## config.mk

```make
export PLATFORM = ihp-sg13g2
export DESIGN_NAME = rx_fct_credit_ctrl
export DESIGN_NICKNAME = d
export VERILOG_FILES = /design/src/rtl/spw_fct_pkg.sv /design/src/rtl/rx_occupancy_cnt.sv /design/src/rtl/rx_fct_credit_ctrl.sv
export SDC_FILE = /design/constraint.sdc
export NUM_CORES = 1
export LEC_CHECK = 0
export ABC_AREA = 1
export BUFFER_PORTS_ARGS = -buffer_cell sg13g2_buf_2
export CORE_UTILIZATION = 42
export CTS_CLUSTER_DIAMETER = 100
export DETAILED_ROUTE_END_ITERATION = 8
export SYNTH_ARGS = -nofsm -noshare
export SYNTH_HDL_FRONTEND = slang
export SYNTH_SLANG_ARGS = --single-unit
export TNS_END_PERCENT = 1
```

## constraint.sdc

```tcl
create_clock -name clock -period 1.4 [get_ports clock]
set_input_delay 0.35 -clock clock [delete_from_list [all_inputs] [get_ports clock]]
set_output_delay 0.35 -clock clock [all_outputs]
set_load 0.02 [all_outputs]
```

## src/rtl/spw_fct_pkg.sv

```systemverilog
// Shared constants and FSM encoding for the SpaceWire receive-side FCT scheduler.
package spw_fct_pkg;

  localparam int unsigned FCT_SIZE   = 8;
  localparam int unsigned MAX_CREDIT = 56;

  typedef enum logic [1:0] {
    StIdle  = 2'd0,
    StCheck = 2'd1,
    StReq   = 2'd2
  } fct_state_e;

endpackage

```

## src/rtl/rx_occupancy_cnt.sv

```systemverilog
// Saturating up/down counter of N-chars held in the RX FIFO, with synchronous flush.
module rx_occupancy_cnt #(
  parameter int unsigned AWIDTH = 6
) (
  input  logic            clk_i,
  input  logic            rst_ni,
  input  logic            flush_i,
  input  logic            inc_i,
  input  logic            dec_i,
  output logic [AWIDTH:0] occupancy_o,
  output logic            full_o
);

  localparam logic [AWIDTH:0] DepthC = {1'b1, {AWIDTH{1'b0}}};

  logic [AWIDTH:0] occ_q, occ_d;

  always_comb begin
    occ_d = occ_q;
    // Flush wins over any same-cycle write/read strobe.
    if (flush_i) begin
      occ_d = '0;
    end else if (inc_i && !dec_i && (occ_q != DepthC)) begin
      occ_d = occ_q + 1'b1;
    end else if (dec_i && !inc_i && (occ_q != '0)) begin
      occ_d = occ_q - 1'b1;
    end
  end

  always_ff @(posedge clk_i or negedge rst_ni) begin
    if (!rst_ni) begin
      occ_q <= '0;
    end else begin
      occ_q <= occ_d;
    end
  end

  assign occupancy_o = occ_q;
  assign full_o      = (occ_q == DepthC);

endmodule

```

## src/rtl/rx_fct_credit_ctrl.sv

```systemverilog
// Receive-side FCT scheduler: tracks granted credit and FIFO occupancy, requests FCTs.
// Build option RX_CREDIT_ERR_STICKY_EN makes credit_error latch until reset or link_run falls.
module rx_fct_credit_ctrl
  import spw_fct_pkg::*;
#(
  parameter int unsigned AWIDTH = 6
) (
  input  logic              clock,
  input  logic              reset,
  input  logic              link_run,
  input  logic              fifo_flush,
  input  logic              rx_nchar_wr,
  input  logic              rx_nchar_rd,
  input  logic              fct_ack,
  output logic              fct_req,
  output logic [AWIDTH-1:0] credit,
  output logic [AWIDTH:0]   occupancy,
  output logic              credit_error
);

  // Two spare bits keep the grant sum from ever wrapping.
  localparam int unsigned     CW     = AWIDTH + 2;
  localparam logic [CW-1:0]   DepthW = CW'(2 ** AWIDTH);
  localparam logic [CW-1:0]   FctW   = CW'(FCT_SIZE);
  localparam logic [CW-1:0]   MaxW   = CW'(MAX_CREDIT);
  localparam logic [CW-1:0]   LimitW = CW'(MAX_CREDIT - FCT_SIZE);

  fct_state_e        state_q, state_d;
  logic              fct_req_q, fct_req_d;
  logic [AWIDTH-1:0] credit_q, credit_d;
  logic              err_q, err_d;
  logic              occ_full;
  logic              ack_ok;
  logic              grant_ok;
  logic              err_event;
  logic [CW-1:0]     occ_w, cred_w, cred_n;

  rx_occupancy_cnt #(
    .AWIDTH(AWIDTH)
  ) u_occ (
    .clk_i       (clock),
    .rst_ni      (reset),
    .flush_i     (fifo_flush),
    .inc_i       (rx_nchar_wr),
    .dec_i       (rx_nchar_rd),
    .occupancy_o (occupancy),
    .full_o      (occ_full)
  );

  assign occ_w     = CW'(occupancy);
  assign cred_w    = CW'(credit_q);
  assign ack_ok    = fct_ack && (state_q == StReq);
  assign grant_ok  = ((occ_w + cred_w + FctW) <= DepthW) && (cred_w <= LimitW);
  assign err_event = rx_nchar_wr && (((credit_q == '0) && !ack_ok) || occ_full);

  always_comb begin
    state_d = state_q;
    if (!link_run) begin
      state_d = StIdle;
    end else begin
      case (state_q)
        StIdle:  state_d = StCheck;
        StCheck: if (grant_ok) state_d = StReq;
        StReq:   if (fct_ack) state_d = StCheck;
        default: state_d = StIdle;
      endcase
    end
    fct_req_d = (state_d == StReq);
  end

  always_comb begin
    cred_n = cred_w;
    if (ack_ok) begin
      cred_n = cred_n + FctW;
    end
    // An N-char arriving with nothing granted leaves credit at zero.
    if (rx_nchar_wr && (cred_n != '0)) begin
      cred_n = cred_n - 1'b1;
    end
    if (cred_n > MaxW) begin
      cred_n = MaxW;
    end
    if (!link_run) begin
      cred_n = '0;
    end
    credit_d = cred_n[AWIDTH-1:0];
  end

`ifdef RX_CREDIT_ERR_STICKY_EN
  logic link_run_q;

  always_ff @(posedge clock or negedge reset) begin
    if (!reset) begin
      link_run_q <= 1'b0;
    end else begin
      link_run_q <= link_run;
    end
  end

  // A new offence in the cycle link_run falls still latches.
  always_comb begin
    err_d = err_event || (err_q && !(link_run_q && !link_run));
  end
`else
  always_comb begin
    err_d = err_event;
  end
`endif

  always_ff @(posedge clock or negedge reset) begin
    if (!reset) begin
      state_q   <= StIdle;
      fct_req_q <= 1'b0;
      credit_q  <= '0;
      err_q     <= 1'b0;
    end else begin
      state_q   <= state_d;
      fct_req_q <= fct_req_d;
      credit_q  <= credit_d;
      err_q     <= err_d;
    end
  end

  assign fct_req      = fct_req_q;
  assign credit       = credit_q;
  assign credit_error = err_q;

endmodule

```

---- Word-level counts from Yosys, hierarchy flattened ----
Index checks and enable logic that the tools add are counted.
storage, ports and cells
  flip-flop bits (word level) ............. 17
  bits in latches ......................... 0
  RAM bits ................................ 0
  memory bits (read-only) ................. 0
  bits of input ports ..................... 7
  output and inout bits ................... 15
  memories ................................ 0
operators by class
  $add $sub $neg .......................... 6
  multipliers ............................. 0
  divide/modulo/power cells ............... 0
  order comparisons ....................... 3
  equality and inequality tests ........... 5
  shift-type cells ........................ 0
  mux-type cells .......................... 11
  bitwise gates (word level) .............. 0
  reductions and logical operators ........ 18
operator list
  operator                                                         number
  two-way mux 7 bit                                                4
  two-way mux 6 bit                                                2
  logical AND 1 bit                                                9
  adder 7 x 6 -> 8 bit                                             1
  adder 8 x 4 -> 8 bit (second input constant)                     1
  > comparator 8 x 6 -> 1 bit (second input constant)              1
  less-or-equal comparator 8 x 7 -> 1 bit (second input constant)  1
  two-way mux 8 bit                                                1
  nonzero test 8 bit                                               1
  subtractor 8 x 1 -> 8 bit (second input constant)                1
  adder 6 x 4 -> 7 bit (second input constant)                     1
  adder 7 x 1 -> 7 bit (second input constant)                     1
  == test 7 bit (second input constant)                            1
  inequality test 7 bit (second input constant)                    1
  nonzero test 7 bit                                               1
  subtractor 7 x 1 -> 7 bit (second input constant)                1
  less-or-equal comparator 6 bit (second input constant)           1
  zero test 6 bit                                                  1
  two-way mux 2 bit                                                3
  case mux 2 bit (3 select lines)                                  1
  == test 2 bit (second input constant)                            2
  zero test 1 bit                                                  3
  nonzero test 3 bit                                               1
  == test 2 x 1 -> 1 bit (second input constant)                   1
  other kinds (2)                                                  2

---- Logic depth before layout (Yosys ltp) ----
  depth after elaboration ................. 9
  mapped depth ............................ 17

---- Cells and area by module ----
Synthesis repeated with hierarchy kept, for this count alone.
second synthesis, totals
  cell total of the unflattened synthesis .. 192
  area, all modules ....................... 2,445.8 um^2
by module, submodules not included
  module              instances  cells an instance  area each (um^2)  seq. area each (um^2)
  rx_fct_credit_ctrl  1          111                1,420.6           440.9
  rx_occupancy_cnt    1          81                 1,025.1           342.9

---- Least setup slack after synthesis ----
Ideal clock, no wire load.
  path type ............................... input port to flip-flop
  start point ............................. input fct_ack
  end point ............................... register credit_q[0] (netlist: credit[0])
  library setup time ...................... 0.128 ns
  data arrival time ....................... 1.274 ns
  slack ................................... -0.002 ns
  stages on the path ...................... 11
  cell sequence ........................... inv_1 nor3_1 xnor2_1 nor2_1 nand2_1 nor2_1 nand2b_1 inv_1 a21oi_1 nor4_1 nor3_1
between the ends
  longest elaborated chain between the ends .. 8
ends and longest elaborated chain
  element                                                            RTL line                   RTL
  start, declared                                                    rx_fct_credit_ctrl.sv:14   input logic fct_ack,
  logical AND 1 bit *                                                rx_fct_credit_ctrl.sv:52   assign ack_ok = fct_ack && (state_q == StReq);
  two-way mux 7 bit *                                                rx_fct_credit_ctrl.sv:73   if (ack_ok) begin
  branches (longest 2 deep; another with subtractor 8 x 1 -> 8 bit)  -
  two-way mux 8 bit *                                                rx_fct_credit_ctrl.sv:77   if (rx_nchar_wr && (cred_n != '0)) begin
  > comparator 8 x 6 -> 1 bit                                        rx_fct_credit_ctrl.sv:80   if (cred_n > MaxW) begin
  two-way mux 6 bit *                                                rx_fct_credit_ctrl.sv:80
  two-way mux 6 bit *                                                rx_fct_credit_ctrl.sv:83   if (!link_run) begin
  named net cred_n[0]                                                rx_fct_credit_ctrl.sv:36   logic [CW-1:0] occ_w, cred_w, cred_n;
  end signal, assigned                                               rx_fct_credit_ctrl.sv:119  credit_q <= credit_d;
  end, declared                                                      rx_fct_credit_ctrl.sv:30   logic [AWIDTH-1:0] credit_q, credit_d;
Mark *: on every way through the listed nets, which the timed path passes.
A chain may end at the register's enable or synchronous reset.

---- Final worst setup path ----
  start point ............................. register u_occ.occ_q[2] (netlist: u_occ.occupancy_o[2])
  end point ............................... register u_occ.occ_q[5] (netlist: u_occ.occupancy_o[5])
between the ends
  longest elaborated chain between the ends .. 4
ends and longest elaborated chain
  element                                                                    RTL line                                        RTL
  start, declared                                                            rx_occupancy_cnt.sv:16                          logic [AWIDTH:0] occ_q, occ_d;
  start signal, assigned                                                     rx_occupancy_cnt.sv:32                          occ_q <= '0;
  start signal, assigned                                                     rx_occupancy_cnt.sv:34                          occ_q <= occ_d;
  subtractor 7 x 1 -> 7 bit / inequality test 7 bit (equally long branches)  rx_occupancy_cnt.sv:26, rx_occupancy_cnt.sv:23
  two-way mux 7 bit / logical AND 1 bit (equally long branches)              rx_occupancy_cnt.sv:25, rx_occupancy_cnt.sv:23
  two-way mux 7 bit                                                          rx_occupancy_cnt.sv:23                          end else if (inc_i && !dec_i && (occ_q != DepthC)) begin
  two-way mux 7 bit                                                          rx_occupancy_cnt.sv:21                          if (flush_i) begin
Several ways; a longest one is shown, not always the timed one. The select of a mux whose other input is x is not followed.

==> results.sh <==
export IMPL_status="finished, final reports clean"
export IMPL_design_core_area_um2=5309
export IMPL_synth_seq_cells=16
export IMPL_finalSetupTns_ns=0
export IMPL_drive_gt1_share_pct=23.51
export IMPL_endpoint_kind="flop"
export IMPL_hold_path_class="primary input to flop"
export IMPL_p_seq_share_pct=38.9
export IMPL_rows=19
export IMPL_cpMaxStageDelayCell="dfrbpq_2"
export IMPL_synth_top_area_share_pct=33.49
export IMPL_swShare_pct=35.82
export IMPL_synth_largest_area_cell="dfrbpq_1"
export IMPL_drc_errors=0
export IMPL_hold_violations=0
export IMPL_clock_latency_ns=0.18
export IMPL_hpwl_um=3625
export IMPL_die_h_um=109.7
export IMPL_nNetsFinal=277
export IMPL_htree_levels=2
export IMPL_rsz0062_at_grt="yes"
export IMPL_worstPathCellList="nor2_2 -> nand3_1 -> nor3_2 -> nor2_2 -> nor2_2 -> a21oi_2 -> o21ai_1 -> nand3b_1 -> nand2_1 -> nand2_1 -> nand3_1 -> nand2_1"
export IMPL_crit_cells=12
export IMPL_track_usage_pct=5.119
export IMPL_port_buffers=21
export IMPL_reg2reg_depth=12
export IMPL_clock_sinks=16
export IMPL_via_per_inst=5.149
export IMPL_ff2ff_setup_slack_ns=0.04
export IMPL_clk_pin_slew_worst_paths_ns=0.04
export IMPL_wl_per_cell_um=16.31
export IMPL_timing_final_ws_setup_ns=0.03960
export IMPL_holdBufCountCts=0
export IMPL_multi_input_area_um2=1437
export IMPL_crit_start="u_occ.occupancy_o[2]$_DFFE_PN0P_"
export IMPL_leakage_nw=152.2
export IMPL_p_int_w=0.001428
export IMPL_die_area_um2=12020
export IMPL_synth_nets=196
export IMPL_finalSetupViolations=0
export IMPL_tap_cells=0
export IMPL_max_freq_ghz=0.7351
export IMPL_dr_wl_metal4_um=111
export IMPL_synth_area_leaders="dfrbpq_1, nand2_1, xnor2_1"
export IMPL_seq_area_frac_synth_pct=33.49
export IMPL_switching_power_w=0.0007971
export IMPL_required_ns=1.46
export IMPL_r2r_end="u_occ.occupancy_o[5]$_DFFE_PN0P_"
export IMPL_syn_inst=189
export IMPL_drtPass1Iterations=5
export IMPL_p_clk_share_pct=10.5
export IMPL_maxCapViolCount=0
export IMPL_post_synth_cell_area_avg_um2=12.38
export IMPL_die_width_um=109.7
export IMPL_irDropWorstVdd_mv=4.857
export IMPL_fillers=330
export IMPL_place_inst=257
export IMPL_numCtsBuffers=5
export IMPL_io_pins=22
export IMPL_final_instance_count_excl_fill=268
export IMPL_antenna_found_initial=0
export IMPL_final_max_slew_viol_count=0
export IMPL_fin_crit_sh_pct=97.17
export IMPL_start_kind="flop"
export IMPL_synth_cell_type_count=25
export IMPL_path_max_fanout=6
export IMPL_critPathTopFamily="simple AND/OR/NAND/NOR gates"
export IMPL_p_total_w=0.002225
export IMPL_gr_total_overflow=0
export IMPL_max_slew_margin_pct=91.32
export IMPL_dpl_worst_slack_ns=-0.1494
export IMPL_grt_pass1_vias=1412
export IMPL_syn_area_um2=2341
export IMPL_wl_metal3_um=1956
export IMPL_reg2reg_from="u_occ.occupancy_o[2]$_DFFE_PN0P_"
export IMPL_initial_utilization_pct=44.09
export IMPL_drv_fanout=0
export IMPL_vias=1380
export IMPL_path_class="flop to flop"
export IMPL_timing_final_crit_period_ns=1.360
export IMPL_clock_root_buffer="buf_4"
export IMPL_gp_congestion=0.4596
export IMPL_endpoint="u_occ.occupancy_o[5]$_DFFE_PN0P_"
export IMPL_max_stage_delay_ns=0.21
export IMPL_drtIter0Drc=47
export IMPL_tritoncts="built"
export IMPL_regArea_um2=789.3
export IMPL_yosysWarnings=1
export IMPL_grt_start_max_net_pins=9
export IMPL_top_layer_used="Metal4"
export IMPL_finalClockSkew_ns=0.002382
export IMPL_area_delta_synth_final_pct=30.16
export IMPL_clk_path_buf_depth=2
export IMPL_grt_pass1_wl_um=7099
export IMPL_arrival_ns=1.42
export IMPL_path_buf_inv=0
export IMPL_worstMarginPinSlew_ns=0.2176
export IMPL_power_density_nw_per_um2=730.5
export IMPL_final_antenna_net_count=0
export IMPL_finalWirelength_um=4371
export IMPL_antennaDiodeCount=0
export IMPL_comb_power_share_pct=50.6
export IMPL_hold_ws_ns=0.3177
export IMPL_metal2_length_um=2304
## placed cells by master, fill, tap and decap left out
cell type / count
a21oi_2: 2
xor2_1: 4
nor2_1: 9
inv_2: 4
a21oi_1: 10
or2_1: 2
buf_2: 24
or3_1: 1
nor4_1: 1
nand3_1: 9
xnor2_1: 13
nor4_2: 1
nand2b_1: 4
nor3_1: 8
nand2_2: 14
dfrbpq_1: 13
buf_4: 5
buf_1: 51
dfrbpq_2: 3
a21o_1: 3
o21ai_1: 14
nor2_2: 7
nor2b_1: 1
inv_1: 24
nor3_2: 3
nand2_1: 31
nand3b_1: 2
and2_1: 3
a22oi_1: 2
## synthesized netlist by cell type (all sizes together)
| cell type | n |
|---|---|
| a21o | 3 |
| a21oi | 12 |
| a22oi | 2 |
| and2 | 3 |
| buf | 1 |
| dfrbpq | 16 |
| inv | 28 |
| nand2 | 45 |
| nand2b | 4 |
| nand3 | 9 |
| nand3b | 2 |
| nor2 | 16 |
| nor2b | 1 |
| nor3 | 11 |
| nor4 | 2 |
| o21ai | 14 |
| or2 | 2 |
| or3 | 1 |
| xnor2 | 13 |
| xor2 | 4 |
## power by group through the flow
stage / Sequential, W / Combinational (W) / Clock (W)
5_1_grt: 0.000878 / 0.00126 / 0.000265
6_report: 0.000865 / 0.00113 / 0.000234
2_1_floorplan: 0.000963 / 0.000622 / 0
3_5_place_dp: 0.000868 / 0.00106 / 0
4_1_cts: 0.000861 / 0.00107 / 0.000243
3_3_place_gp: 0.000866 / 0.00106 / 0
## repair_timing
item / in CTS / in global routing
gates cloned: 0 / 0
pin swaps: 1 / 10
setup buffers: 1 / 5
gates resized for setup: 0 / 18
endpoints found under the setup margin: 1 / 13
## state kept, by name, summed over array words and instances (netlist names)
register,flops
credit_error,1
fct_req,1
credit,6
u_occ.occupancy_o,7
state_q,1
## metrics by stage
step,util [%],instance area (um^2)
after CTS,55.54,2948
after global placement,54.03,2869
after global routing,57.38,3046
after detailed placement,54.03,2869
after floorplan,-,2351
final,57.38,3046
## logic make-up after synthesis
group	count (synthesis)	synth area share, %
AND/OR/NAND/NOR	96	35.27
AO/OA/AOI/OAI	31	12.87
buffers and inverters	29	7.830
XOR/XNOR	17	10.54
flip-flops	16	33.49
## cell type report
cell class / instances / share of cell area, %
clock buffers: 5 / 2.382
inverters: 28 / 5.241
multi-input cells: 144 / 47.17
flip-flops and latches: 16 / 25.91
repair buffers: 75 / 19.30
## worst min-delay path by stage
stage | startpoint | to | cells after the start
6_report | fifo_flush | u_occ.occupancy_o[6]$_DFFE_PN0P_ | 2
5_1_grt | fifo_flush | u_occ.occupancy_o[6]$_DFFE_PN0P_ | 2
4_1_cts | fifo_flush | u_occ.occupancy_o[6]$_DFFE_PN0P_ | 2
3_5_place_dp | state_q[0]$_DFF_PN0_ | fct_req$_DFF_PN0_ | 1
3_3_place_gp | state_q[0]$_DFF_PN0_ | fct_req$_DFF_PN0_ | 1
2_1_floorplan | state_q[0]$_DFF_PN0_ | fct_req$_DFF_PN0_ | 1
## routing by layer
metal / global-route usage, % / up-vias
Metal5: 0 / -
Metal4: 0 / 0
Metal3: 8.378 / 17
Metal2: 12.64 / 579
Metal1: - / 784
Power figures use the tool's default switching activity.
